[src/rtl/pcie_pkg.sv]
// Shared defaults and helpers for the PCIe byte-striping datapath.
package pcie_pkg;

  localparam int unsigned DEF_DATA_W     = 8;
  localparam int unsigned DEF_LANES      = 4;
  localparam int unsigned DEF_FIFO_DEPTH = 4;

  function automatic int unsigned clog2(input int unsigned value);
    int unsigned res;
    res = 0;
    while ((32'd1 << res) < value) begin
      res = res + 1;
    end
    return res;
  endfunction

  // Lane-index width, never narrower than one bit so single-lane builds stay legal.
  function automatic int unsigned lane_idx_w(input int unsigned lanes);
    return (lanes > 1) ? clog2(lanes) : 1;
  endfunction

  localparam int unsigned LANE_IDX_W = lane_idx_w(DEF_LANES);

endpackage

[src/rtl/pcie_lane_fifo.sv]
// Show-ahead per-lane FIFO; the head entry is always visible on rdata_o, zero when empty.
module pcie_lane_fifo #(
  parameter int unsigned DATA_W = 8,
  parameter int unsigned DEPTH  = 4
) (
  input  logic              clk_i,
  input  logic              rst_ni,
  input  logic              push_i,
  input  logic              pop_i,
  input  logic [DATA_W-1:0] wdata_i,
  output logic [DATA_W-1:0] rdata_o,
  output logic              full_o,
  output logic              empty_o
);
  import pcie_pkg::*;

  localparam int unsigned AW = clog2(DEPTH);
  localparam int unsigned PW = AW + 1;

  logic [PW-1:0]     wr_ptr_q, wr_ptr_d;
  logic [PW-1:0]     rd_ptr_q, rd_ptr_d;
  logic [DATA_W-1:0] mem_q [DEPTH];
  logic              do_push, do_pop;

  assign empty_o = (wr_ptr_q == rd_ptr_q);
  assign full_o  = (wr_ptr_q[AW] != rd_ptr_q[AW]) && (wr_ptr_q[AW-1:0] == rd_ptr_q[AW-1:0]);
  assign rdata_o = empty_o ? '0 : mem_q[rd_ptr_q[AW-1:0]];

  always_comb begin
    do_push  = push_i & ~full_o;
    do_pop   = pop_i & ~empty_o;
    wr_ptr_d = wr_ptr_q + PW'(do_push);
    rd_ptr_d = rd_ptr_q + PW'(do_pop);
  end

  always_ff @(posedge clk_i) begin
    if (!rst_ni) begin
      wr_ptr_q <= '0;
      rd_ptr_q <= '0;
    end else begin
      wr_ptr_q <= wr_ptr_d;
      rd_ptr_q <= rd_ptr_d;
    end
  end

  // Storage needs no reset: contents are masked by empty_o until written.
  always_ff @(posedge clk_i) begin
    if (do_push) begin
      mem_q[wr_ptr_q[AW-1:0]] <= wdata_i;
    end
  end

endmodule

[src/rtl/pcie_byte_striper.sv]
// Round-robin byte striper: distributes an input byte stream over N active lane FIFOs.
module pcie_byte_striper
  import pcie_pkg::*;
#(
  parameter int unsigned DATA_W     = DEF_DATA_W,
  parameter int unsigned LANES      = DEF_LANES,
  parameter int unsigned FIFO_DEPTH = DEF_FIFO_DEPTH
) (
  input  logic                    CLK,
  input  logic                    reset,
  input  logic [clog2(LANES):0]   cfg_lanes,
  input  logic                    in_valid,
  input  logic [DATA_W-1:0]       in_data,
  output logic                    in_ready,
  output logic [LANES*DATA_W-1:0] lane_data,
  output logic [LANES-1:0]        lane_valid,
  input  logic [LANES-1:0]        lane_pop,
  output logic [LANES-1:0]        lane_full,
  output logic                    err_underflow,
  output logic                    err_cfg
);

  localparam int unsigned CFG_W  = clog2(LANES) + 1;
  localparam int unsigned LIDX_W = lane_idx_w(LANES);

  logic              run_q;
  logic [LIDX_W-1:0] wr_lane_q, wr_lane_d;
  logic [LIDX_W-1:0] last_q, last_d;
  logic              cfg_bad_q, cfg_bad_d;
  logic              err_cfg_q, err_cfg_d;
  logic              err_uf_q, err_uf_d;
  logic              xfer;
  logic [LANES-1:0]  push;
  logic [LANES-1:0]  empty;

  // run_q keeps in_ready low while in reset without routing the reset pin into the ready path.
  assign in_ready      = run_q & ~lane_full[wr_lane_q];
  assign lane_valid    = ~empty;
  assign err_underflow = err_uf_q;
  assign err_cfg       = err_cfg_q;

  always_comb begin
    cfg_bad_d = (cfg_lanes == '0) || (cfg_lanes > CFG_W'(LANES));
    last_d    = cfg_bad_d ? '0 : LIDX_W'(cfg_lanes - CFG_W'(1));

    xfer      = in_valid & in_ready;
    wr_lane_d = wr_lane_q;
    if (xfer) begin
      wr_lane_d = (wr_lane_q == last_q) ? '0 : wr_lane_q + LIDX_W'(1);
    end

    for (int unsigned i = 0; i < LANES; i++) begin
      push[i] = xfer && (wr_lane_q == LIDX_W'(i));
    end

    err_uf_d  = err_uf_q | (|(lane_pop & empty));
    err_cfg_d = err_cfg_q | cfg_bad_q;
  end

  // Config is latched on every reset edge; a bad value shows on err_cfg once reset is released.
  always_ff @(posedge CLK) begin
    if (!reset) begin
      run_q     <= 1'b0;
      wr_lane_q <= '0;
      err_uf_q  <= 1'b0;
      err_cfg_q <= 1'b0;
      cfg_bad_q <= cfg_bad_d;
      last_q    <= last_d;
    end else begin
      run_q     <= 1'b1;
      wr_lane_q <= wr_lane_d;
      err_uf_q  <= err_uf_d;
      err_cfg_q <= err_cfg_d;
    end
  end

  for (genvar g = 0; g < LANES; g++) begin : g_lane
    pcie_lane_fifo #(
      .DATA_W (DATA_W),
      .DEPTH  (FIFO_DEPTH)
    ) u_fifo (
      .clk_i   (CLK),
      .rst_ni  (reset),
      .push_i  (push[g]),
      .pop_i   (lane_pop[g]),
      .wdata_i (in_data),
      .rdata_o (lane_data[g*DATA_W +: DATA_W]),
      .full_o  (lane_full[g]),
      .empty_o (empty[g])
    );
  end

endmodule

[config.mk]
export PLATFORM = ihp-sg13g2
export DESIGN_NAME = pcie_byte_striper
export DESIGN_NICKNAME = d
export VERILOG_FILES = /design/src/rtl/pcie_pkg.sv /design/src/rtl/pcie_lane_fifo.sv /design/src/rtl/pcie_byte_striper.sv
export SDC_FILE = /design/constraint.sdc
export NUM_CORES = 1
export LEC_CHECK = 0
export BUFFER_PORTS_ARGS = -buffer_cell sg13g2_buf_2
export CORE_ASPECT_RATIO = 1.1
export CORE_MARGIN = 30
export CORE_UTILIZATION = 54
export DETAILED_ROUTE_END_ITERATION = 16
export PLACE_DENSITY = 0.84
export SYNTH_ARGS = -nofsm -noshare
export SYNTH_HDL_FRONTEND = slang
export SYNTH_SLANG_ARGS = --single-unit
[constraint.sdc]
create_clock -name CLK -period 1.1 [get_ports CLK]
set_input_delay 0.055 -clock CLK [delete_from_list [all_inputs] [get_ports CLK]]
set_output_delay 0.055 -clock CLK [all_outputs]
set_load 0.01 [all_outputs]
# After elaboration in Yosys (flattened, before gate mapping)
# Memories as Yosys holds them, arrays and structs flattened. A register that Yosys moved wholly into a read port is not among the register bits.
# Index checks and enable logic that the tools add are counted.
op_classes:
  n_addsub: 10
  n_lt_le_gt_ge: 2
  n_eq_ne: 16
  muxes: 20
  bitwise_logic: 23
  n_reduce_logical: 12
ops:
  columns: ["operator", "count"]
  rows:
  - ["$mux 8", 4]
  - ["$add 3x1->3", 8]
  - ["$eq 3x3->1", 4]
  - ["$and 1x1->1", 10]
  - ["$eq 2x2->1", 5]
  - ["$mux 1", 10]
  - ["$mux 2", 5]
  - ["$not 1->1", 9]
  - ["$logic_and 1x1->1", 8]
  - ["$and 4x4->4", 1]
  - ["$eq 2x2->1 const B", 2]
  - ["$ne 1x1->1", 4]
  - ["$not 4->4", 1]
  - ["$reduce_or 4->1", 1]
  - ["$gt 3x3->1 const B", 1]
  - ["$logic_not 3->1", 1]
  - ["$lt 2x3->1 const B", 1]
  - ["$add 2x1->2 const B", 1]
  - ["$bmux 1 s2", 1]
  - ["$eq 2x1->1 const B", 1]
  - ["$logic_not 2->1", 1]
  - ["$or 1x1->1", 2]
  - ["$sub 2x1->2 const B", 1]
  - ["$logic_or 1x1->1", 1]
totals:
  regBits: 32
  ram_bits: 128
  input_bits: 18
  output_inout_bits: 43
  word_cells: 101
  mem_count: 4
memory_table:
  columns: ["name", "words", "width", "rd", "rd_ports_with_merged_regs", "write_ports", "line_no", "text"]
  rows:
  - ["g_lane[0].u_fifo.mem_q", 4, 8, 1, 1, 1, "pcie_lane_fifo.sv:22", "logic [DATA_W-1:0] mem_q [DEPTH];"]
  - ["g_lane[1].u_fifo.mem_q", 4, 8, 1, 1, 1, "pcie_lane_fifo.sv:22", null]
  - ["g_lane[2].u_fifo.mem_q", 4, 8, 1, 1, 1, "pcie_lane_fifo.sv:22", null]
  - ["g_lane[3].u_fifo.mem_q", 4, 8, 1, 1, 1, "pcie_lane_fifo.sv:22", null]

# Logic depth before layout (Yosys ltp)
# Gate-level depths: netlist of run 1.
logic_depth:
  ltp_word: 11
  ltp_mapped: 9
  ltp_nobuf: 5

# Cells and area by module
# Synthesis of run 1 repeated with hierarchy kept, for this count alone.
hier_totals:
  hier_cells: 610
  hier_area_um2: 14515.0
by_module_without_submodules:
  columns: ["mod", "n_inst", "cells_each", "area_per_inst_um2", "seq_area_each_um2"]
  rows:
  - ["pcie_lane_fifo", 4, 139, 3402.0, 1861.6]
  - ["pcie_byte_striper", 1, 54, 907.0, 391.9]

# Worst setup path after synthesis of run 1
# OpenSTA, ideal clock, no wires.
synth_timing:
  kind: "flip-flop to flip-flop"
  startpoint: "register wr_lane_q[1]"
  endpoint: "memory g_lane[3].u_fifo.mem_q[1][0]"
  setup_time_ps: 122
  arrival_time_ps: 1039
  t_required_ps: 978
  setup_slack_ps: -61
  path_stages_with_launch: 9
  path_buffers: 3
  synth_period_minus_slack_ps: 1161
  cell_sequence: "dfrbpq_1 buf_8 and3_2 buf_2 and2_2 nand3_1 nor2_2 buf_4 mux2_1"
synth_between:
  elab_chain_cells: 9
  word_cells_on_any_way: 10
  cone_classes: "eq/ne (1); mux (4); bitwise (4); reduce/logical (1)"
synth_rtl:
  columns: ["item", "line_no", "text"]
  rows:
  - ["start, declared", "pcie_byte_striper.sv:27", "logic [LIDX_W-1:0] wr_lane_q, wr_lane_d;"]
  - ["start signal, assigned", "pcie_byte_striper.sv:71", "wr_lane_q <= wr_lane_d;"]
  - ["$bmux 1 s2", "pcie_byte_striper.sv:37", "assign in_ready = run_q & ~lane_full[wr_lane_q];"]
  - ["$mux 1 (not written as such)", "pcie_byte_striper.sv:37", null]
  - ["$not 1->1", "pcie_byte_striper.sv:37", null]
  - ["$and 1x1->1", "pcie_byte_striper.sv:37", null]
  - ["$and 1x1->1", "pcie_byte_striper.sv:46", "xfer = in_valid & in_ready;"]
  - ["$logic_and 1x1->1 *", "pcie_byte_striper.sv:53", "push[i] = xfer && (wr_lane_q == LIDX_W'(i));"]
  - ["$and 1x1->1 *", "pcie_lane_fifo.sv:30", "do_push = push_i & ~full_o;"]
  - ["$mux 1 *", "pcie_lane_fifo.sv:48", "if (do_push) begin"]
  - ["$mux 1 (not written as such) *", "pcie_lane_fifo.sv:49", "mem_q[wr_ptr_q[AW-1:0]] <= wdata_i;"]
  - ["end, declared", "pcie_lane_fifo.sv:22", null]
# Mark *: on every way between the ends. The rest lies on a longest branch, timed or not. The select of a mux whose other input is x is not followed.

# Worst setup path after layout of run 1
layout_timing:
  startpoint: "register g_lane[3].u_fifo.wr_ptr_q[1]"
  endpoint: "output port in_ready"
layout_between:
  elab_chain_cells: 6
layout_rtl:
  columns: ["item", "line_no", "text"]
  rows:
  - ["start, declared", "pcie_lane_fifo.sv:20", "logic [PW-1:0] wr_ptr_q, wr_ptr_d;"]
  - ["start signal, assigned", "pcie_lane_fifo.sv:41", "wr_ptr_q <= wr_ptr_d;"]
  - ["$eq 2x2->1", "pcie_lane_fifo.sv:26", "assign full_o = (wr_ptr_q[AW] != rd_ptr_q[AW]) && (wr_ptr_q[AW-1:0] == rd_ptr_q[AW-1:0]);"]
  - ["$logic_and 1x1->1", "pcie_lane_fifo.sv:26", null]
  - ["$bmux 1 s2", "pcie_byte_striper.sv:37", null]
  - ["$mux 1 (not written as such)", "pcie_byte_striper.sv:37", null]
  - ["$not 1->1", "pcie_byte_striper.sv:37", null]
  - ["$and 1x1->1", "pcie_byte_striper.sv:37", null]
  - ["end, declared", "pcie_byte_striper.sv:14", "output logic in_ready,"]
# No other way between the ends. The select of a mux whose other input is x is not followed.

==> Implementation_results.wiki, run 1 <==
{| class="wikitable"
! Metric !! Value
|-
| Maximum number of pins on one net before global-route repair || 17
|-
| Total net switching power || about 2.7 mW
|-
| Starting utilization of the core area || around 55%
|-
| Count of non-filler cells in the finished layout || 958
|-
| Placer congestion estimate || around 0.49
|-
| Total Die Area || ~50,000 um2
|-
| Worst Max-Slew Pin Slew || ~0.21 ns
|-
| # H-tree levels || 5
|-
| Min-Delay Startpoint || in_data[0]
|-
| Wire length per cell || 29.4 um
|-
| Largest fanout on the critical path || 2
|-
| GR Util All Layers || 7.42%
|-
| Worst clock skew || 0.0117 ns
|-
| 1st-pass router iterations || 5
|-
| CTS root buffer || buf_8
|-
| Commonest non-fill, non-tap cell in the layout || tiehi
|-
| Number of DRC violations after detailed-routing iteration 0 || ~280
|-
| Number of design rule violations left after detail routing || 0
|-
| Overflow after GRT || 0
|-
| Clock network power share || 38.1%
|-
| Number of instances on the worst hold path || 3
|-
| DRT Wirelength || between 20 and 30 mm
|-
| Slew Limit Headroom || 91.5%
|-
| Portion of total power attributed to sequential cells || 53.1%
|-
| Critical path data arrival time || 1.45 ns
|-
| Number of violations of the max-capacitance limit || 0
|-
| Final max-slew violation count || 0
|-
| Nature of the critical path endpoint || primary output
|-
| Clk sinks || 160
|-
| Post-Place Worst Slack || -0.184 ns
|-
| Count of input and output buffers || 60
|-
| Clock-pin slew on the worst setup and hold paths || 0.03 ns
|-
| Switching part of the total power || 16.2%
|-
| Clock tree from TritonCTS || built
|-
| Initial antenna violation count || 0
|-
| Clock latency on the worst-skew pair || about 0.38 ns
|-
| Average size of a mapped cell || between 20 and 25 um2
|-
| Netlist Area Pre-Place || between 10,000 and 15,000 um2
|-
| Worst Hold Path EP || g_lane[1].u_fifo.mem_q[1][0]$_DFFE_PP_
|-
| Startpoint of the most critical register-to-register path || g_lane[3].u_fifo.wr_ptr_q[1]$_SDFF_PN0_
|-
| Flop and latch count out of synthesis || 160
|-
| Commonest non-fill, non-tap cells in the layout || 160 x tiehi, 137 x dfrbpq_1, 131 x mux2_1, 85 x buf_1, 83 x buf_2
|-
| Area Growth Syn to Fin || 35.0%
|-
| Series of cell instances along the critical path || xnor2_1, nand3_1, buf_8, mux2_1, buf_1, nor2b_2, nor2_2, buf_2
|-
| Cell family contributing the most delay on the critical path || buffers and inverters
|-
| Core utilization of the finished layout || about three quarters
|-
| Antenna diode count || 0
|-
| Share of the yosys chip area belonging to registers || 55.6%
|-
| Number of max-fanout violations in the final report || 1
|-
| Metal2 usage || 20.2%
|-
| Capture point of the worst reg-to-reg path || g_lane[3].u_fifo.mem_q[3][0]$_DFFE_PP_
|-
| Average via count per standard cell || between 5 and 6
|-
| Status || finished, violations left
|-
| Standby leakage power || 596 nW
|-
| Class of the tightest hold or removal check || primary input to flip-flop
|-
| Number of vias in the routed layout || around 5,400
|-
| Final HPWL from detailed placement || between 15 and 20 mm
|-
| Routed Antenna Nets || 0
|-
| Register-to-register setup slack || -0.30 ns
|-
| Fraction of final layout cells sized beyond drive strength 1 || roughly 24%
|-
| Core ar. || 25,500 um2
|-
| Reg2reg path depth || 9
|-
| Metal3 track demand over resource || between 10% and 20%
|-
| Cell-internal power || 13.7 mW
|-
| DP Cell Count || between 800 and 900
|-
| Failing checks || fanout limit, setup timing
|-
| Kind of critical path || flip-flop to primary output
|-
| Setup Total Neg Slack || -31.99 ns
|-
| Worst IR drop on VDD || around 7000 uV
|-
| Final worst-path setup slack || -0.401 ns
|-
| Number of standard cells after synthesis || 585
|-
| Warnings from Yosys || 1
|-
| Net count of the finished layout || ~980
|-
| Final hold violation count || 0
|-
| Finish-stage setup viols || 186
|-
| Number of global-route vias before repair || 5,705
|-
| Post-route minimum period || about 1.5 ns
|-
| I/O Pins || around 60
|-
| Final worst path period share || 136%
|-
| Die Y || between 200 and 250 um
|-
| Global-route wire length before repair || 41.4 mm
|-
| Std-Cell Rows || between 40 and 50
|-
| Buf+Inv Stages, Crit Path || 3
|-
| Clock buffer count from CTS || 49
|-
| Cell at the slowest stage of the critical path || nand3_1
|-
| Worst path required time || about 1.0 ns
|-
| Comb pwr share || 8.7%
|-
| Number of different library cells in the post-synthesis netlist || 32
|-
| Largest stage delay on the critical path || 0.21 ns
|-
| Die outline width || roughly 210 um
|-
| Launch point of the worst path || g_lane[3].u_fifo.wr_ptr_q[1]$_SDFF_PN0_
|-
| Metal4 track demand over resource || less than 1%
|-
| Filler cell count in the final layout || roughly 920
|-
| Buffer depth of the longest clock path || 3
|-
| N_taps || 0
|-
| PwrDens || about 860 nW/um2
|-
| Setup repair after global routing missed its margin || true
|-
| Layer with the highest usage after global routing || Metal2
|-
| F_max || between 0.6 and 0.7 GHz
|-
| Type of origin of the critical path || flip-flop
|}
layout make-up:
class | count | area [um2] | share of cell area [%]
multi-input combinational | 337 | 5460 | 28.7
sequential | 160 | 7880 | 41.4
inverter | 15 | 85.3 | 0.449
timing repair buffer | 237 | 2930 | 15.4
clock buffer | 49 | 1500 | 7.91
tie | 160 | 1160 | 6.11
worst reg2reg max path, stage by stage, from the launching register on:
cell,delay [ns]
dfrbpq_2,0.19
xnor2_1,0.13
nand3_1,0.21
buf_8,0.13
buf_2,0.08
buf_8,0.07
buf_16,0.07
nand4_1,0.05
buf_4,0.15
mux2_1,0.18
synth_stat cells:
cell type / number / area (um2)
nor3_2: 4 / 65.3
xor2_1: 22 / 319
and3_2: 1 / 12.7
a22oi_1: 2 / 21.7
a21oi_1: 6 / 54.4
mux2_1: 131 / 2380
nand3b_1: 6 / 76.2
tiehi: 1 / 7.26
xnor2_1: 15 / 218
nor3_1: 3 / 27.2
and2_2: 1 / 10.9
o21ai_1: 8 / 72.6
and2_1: 33 / 299
nor2_1: 30 / 218
nand4_1: 9 / 98.0
dfrbpq_1: 160 / 7840
or3_1: 1 / 12.7
nand2b_1: 1 / 9.07
buf_8: 8 / 189
mux4_1: 32 / 1220
nand2_2: 1 / 10.9
nor2_2: 1 / 10.9
a221oi_1: 1 / 14.5
or2_1: 1 / 9.07
nor2b_1: 3 / 27.2
nand3_1: 13 / 118
buf_1: 35 / 254
buf_4: 11 / 160
buf_2: 18 / 163
nand2_1: 11 / 79.8
inv_1: 15 / 81.6
and3_1: 1 / 12.7
through the flow:
| stage | power, mW | cell area, um2 | hold WS (ns) |
|---|---|---|---|
| floorplan | 9.55 | 15300 | 0.0872 |
| global placement | 9.83 | 16000 | 0.185 |
| detailed placement | 9.89 | 16000 | 0.188 |
| CTS | 16.3 | 18600 | 0.0441 |
| global route | 16.8 | 19000 | 0.0630 |
| finish | 16.4 | 19000 | 0.0674 |
power groups by stage:
stage / clock [mW] / combinational [mW] / sequential (mW)
6_report: 6.25 / 1.43 / 8.70
5_1_grt: 6.56 / 1.55 / 8.73
4_1_cts: 6.28 / 1.34 / 8.70
3_5_place_dp: 0 / 1.13 / 8.76
3_3_place_gp: 0 / 1.09 / 8.74
2_1_floorplan: 0 / 0.866 / 8.69
flip-flops by register name (all words and copies together), names as in the netlist:
name	count
g_lane.u_fifo.wr_ptr_q	12
err_underflow	1
wr_lane_q	2
cfg_bad_q	1
last_q	2
run_q	1
g_lane.u_fifo.mem_q	128
g_lane.u_fifo.rd_ptr_q	12
err_cfg	1
layer usage:
metal | wire [um] | up-vias
Metal3 | 10900 | 146
Metal1 | - | 2770
Metal5 | 0 | -
Metal4 | 1200 | 0
Metal2 | 16100 | 2507
what timing repair did:
| item | CTS | global route |
|---|---|---|
| pin swaps | 35 | 40 |
| gates resized for setup | 73 | 63 |
| setup buffers | 54 | 30 |
| setup endpoints to repair | 174 | 195 |
| hold endpoints to repair | 34 | 0 |
| hold buffers | 16 | 0 |
how the worst max path moves through the flow:
stage,to,slack (ns),cells past startpoint
detailed placement,g_lane[0].u_fifo.mem_q[1][3]$_DFFE_PP_,-0.18,6
finish,in_ready,-0.40,8
global route,in_ready,-0.50,8
floorplan,g_lane[3].u_fifo.mem_q[1][0]$_DFFE_PP_,-0.03,8
global placement,g_lane[0].u_fifo.mem_q[1][6]$_DFFE_PP_,-0.11,6
CTS,in_ready,-0.29,7
cell families (layout without fill, tap and decap cells):
family	after synthesis	after routing	share of synthesized area, %
flip-flops	160	160	55.6
XOR/XNOR	37	37	3.81
buffers and inverters	87	301	6.01
AND/OR/NAND/NOR	120	120	7.79
other	1	160	0.0515
multiplexers	163	163	25.5
AO/OA/AOI/OAI	17	17	1.16
No activity file was read; power rests on OpenSTA's default activity.
==> inputs of run 2 (changes only) <==
--- a/config.mk
+++ b/config.mk
@@ -7,10 +7,10 @@
 export LEC_CHECK = 0
 export BUFFER_PORTS_ARGS = -buffer_cell sg13g2_buf_2
 export CORE_ASPECT_RATIO = 1.1
-export CORE_MARGIN = 30
 export CORE_UTILIZATION = 54
+export CTS_CLUSTER_DIAMETER = 150
 export DETAILED_ROUTE_END_ITERATION = 16
-export PLACE_DENSITY = 0.84
+export PLACE_DENSITY = 0.81
 export SYNTH_ARGS = -nofsm -noshare
 export SYNTH_HDL_FRONTEND = slang
 export SYNTH_SLANG_ARGS = --single-unit
==> Implementation_results.wiki, run 2 (synthesized netlist as in run 1, its figures left out) <==
{| class="wikitable"
! Metric !! Value
|-
| Status || finished, violations left (unchanged)
|-
| Failing checks || fanout limit, setup timing (unchanged)
|-
| Clock buffer count from CTS || 49 (unchanged)
|-
| Count of input and output buffers || 60 (unchanged)
|-
| Number of max-fanout violations in the final report || 1 (unchanged)
|-
| Buffer depth of the longest clock path || 3 (unchanged)
|-
| Average via count per standard cell || 5.51 (was 5.66)
|-
| CTS root buffer || buf_8 (unchanged)
|-
| Die Y || 204 um (was 229 um)
|-
| 1st-pass router iterations || 4 (was 5)
|-
| Maximum number of pins on one net before global-route repair || 17 (unchanged)
|-
| Final worst path period share || 130% (was 136%)
|-
| I/O Pins || 61 (unchanged)
|-
| Commonest non-fill, non-tap cell in the layout || tiehi (unchanged)
|-
| Final worst-path setup slack || -0.325 ns (was -0.401 ns)
|-
| Post-route minimum period || 1.43 ns (was 1.50 ns)
|-
| Class of the tightest hold or removal check || primary input to flip-flop (unchanged)
|-
| Type of origin of the critical path || flip-flop (unchanged)
|-
| Overall power || 16.3 mW (was 16.4 mW)
|-
| Worst IR drop on VDD || 7110 uV (was 6930 uV)
|-
| Core ar. || 25,500 um2 (unchanged)
|-
| Global-route wire length before repair || 39.5 mm (was 41.4 mm)
|-
| Clk sinks || 160 (unchanged)
|-
| Final max-slew violation count || 0 (unchanged)
|-
| Standby leakage power || 589 nW (was 596 nW)
|-
| Finish-stage setup viols || 164 (was 186)
|-
| Wire length per cell || 26.7 um (was 29.4 um)
|-
| Clock latency on the worst-skew pair || 0.37 ns (was 0.38 ns)
|-
| Placer congestion estimate || 0.480 (was 0.492)
|-
| Starting utilization of the core area || 55.1% (unchanged)
|-
| F_max || 0.702 GHz (was 0.666 GHz)
|-
| Overflow after GRT || 0 (unchanged)
|-
| N_taps || 0 (unchanged)
|-
| Antenna diode count || 0 (unchanged)
|-
| Kind of critical path || flip-flop to primary output (unchanged)
|-
| Initial antenna violation count || 0 (unchanged)
|-
| Area Growth Syn to Fin || 33.7% (was 35.0%)
|-
| Routed Antenna Nets || 0 (unchanged)
|-
| Number of violations of the max-capacitance limit || 0 (unchanged)
|-
| Worst path required time || 1.04 ns (about the same)
|-
| Number of global-route vias before repair || 5,699 (was 5,705)
|-
| Number of DRC violations after detailed-routing iteration 0 || 288 (was 279)
|-
| Commonest non-fill, non-tap cells in the layout || 160 x tiehi, 137 x dfrbpq_1, 131 x mux2_1, 93 x buf_1 (was 160 x tiehi, 137 x dfrbpq_1, 131 x mux2_1, 85 x buf_1, 83 x buf_2)
|-
| Std-Cell Rows || 44 (unchanged)
|-
| Worst clock skew || 0.00630 ns (was 0.0117 ns)
|-
| Final hold violation count || 0 (unchanged)
|-
| Number of design rule violations left after detail routing || 0 (unchanged)
|-
| Number of vias in the routed layout || 5,240 (was 5,423)
|-
| Critical path data arrival time || 1.37 ns (was 1.45 ns)
|-
| PwrDens || 866 nW/um2 (was 861 nW/um2)
|-
| Clock tree from TritonCTS || built (unchanged)
|-
| Worst Max-Slew Pin Slew || 0.241 ns (was 0.214 ns)
|-
| Total Die Area || 38,600 um2 (was 49,100 um2)
|-
| Largest fanout on the critical path || 2 (unchanged)
|-
| Setup repair after global routing missed its margin || true (unchanged)
|-
| Post-Place Worst Slack || -0.125 ns (was -0.184 ns)
|-
| DRT Wirelength || 25.4 mm (was 28.2 mm)
|-
| Net count of the finished layout || 971 (was 978)
|-
| Slew Limit Headroom || 90.4% (was 91.5%)
|-
| Number of flip-flops under the largest register name || 128 (unchanged)
|-
| Post-route worst hold slack || 0.0691 ns (was 0.0674 ns)
|-
| Die outline width || 189 um (was 214 um)
|-
| Final HPWL from detailed placement || 17.6 mm (was 18.4 mm)
|-
| Fraction of final layout cells sized beyond drive strength 1 || 22.9% (was 24.4%)
|-
| Nature of the critical path endpoint || primary output (unchanged)
|-
| # H-tree levels || 5 (unchanged)
|-
| Clock-pin slew on the worst setup and hold paths || 0.03 ns (about the same)
|-
| GR Util All Layers || 8.85% (was 7.42%)
|}
run 2: cell types whose count changed in the layout (fill, tap and decap cells not counted), moves of 2 or more:
| cell | before | now |
|---|---|---|
| buf_1 | 85 | 93 |
| buf_2 | 83 | 72 |
| buf_16 | 21 | 19 |
| buf_8 | 74 | 72 |
| nor2_2 | 4 | 2 |
| nor2_1 | 27 | 29 |
run 2: worst max-delay path, cell delays in order, from the launching register on:
cell and delay [ns]:
dfrbpq_1 0.19, xnor2_1 0.11, nand3b_1 0.13, buf_2 0.11, mux2_1 0.15, buf_1 0.08, o21ai_1 0.08, nor2_1 0.06
buf_2 0.09
run 2: worst paths after layout:
kind / to / from / slack [ns] / cells after the start
hold reg to reg: cfg_bad_q$_DFFE_PN_ / cfg_bad_q$_DFFE_PN_ / 0.31 / 2
setup / recovery: in_ready / g_lane[1].u_fifo.wr_ptr_q[2]$_SDFF_PN0_ / -0.33 / 8
hold / removal: g_lane[2].u_fifo.mem_q[3][2]$_DFFE_PP_ / in_data[2] / 0.07 / 3
setup reg to reg: g_lane[2].u_fifo.rd_ptr_q[2]$_SDFF_PN0_ / g_lane[2].u_fifo.rd_ptr_q[0]$_SDFF_PN0_ / -0.12 / 10
run 2: power breakdown:
part	total, mW	internal [mW]	switching [mW]
Clock	6.20	4.31	1.89
Sequential	8.70	8.53	0.168
Combinational	1.42	0.879	0.538
Total	16.3	13.7	2.60
run 2: stage by stage:
| stage | TNS, ns | util (%) | cell area [um2] | instances |
|---|---|---|---|---|
| floorplan | -0.555 | - | 15300 | 744 |
| global placement | -2.08 | 62.7 | 16000 | 833 |
| detailed placement | -6.99 | 62.7 | 16000 | 833 |
| CTS | -10.13 | 72.5 | 18500 | 939 |
| global route | -26.14 | 73.7 | 18800 | 951 |
| finish | -12.97 | 73.7 | 18800 | 951 |
run 2: what timing repair did:
action	in CTS	in global routing
hold endpoints to repair	36	0
setup buffers	43	24
resized for setup	77	48
pin swaps	31	33
endpoints found under the setup margin	172	187
hold buffers	17	0
run 2: final cells by class:
class / instances / area (um2)
Fill cell: 1000 / 6710
Multi-Input combinational cell: 337 / 5450
Sequential cell: 160 / 7880
Inverter: 15 / 90.7
Timing Repair Buffer: 230 / 2750
Clock buffer: 49 / 1500
Tie cell: 160 / 1160
run 2: per-layer routing:
layer	global-route usage [%]	vias up	wire, um
Metal5	0	-	0
Metal1	-	2753	-
Metal3	12.6	82	10000
Metal4	0	0	379
Metal2	24.2	2405	14900
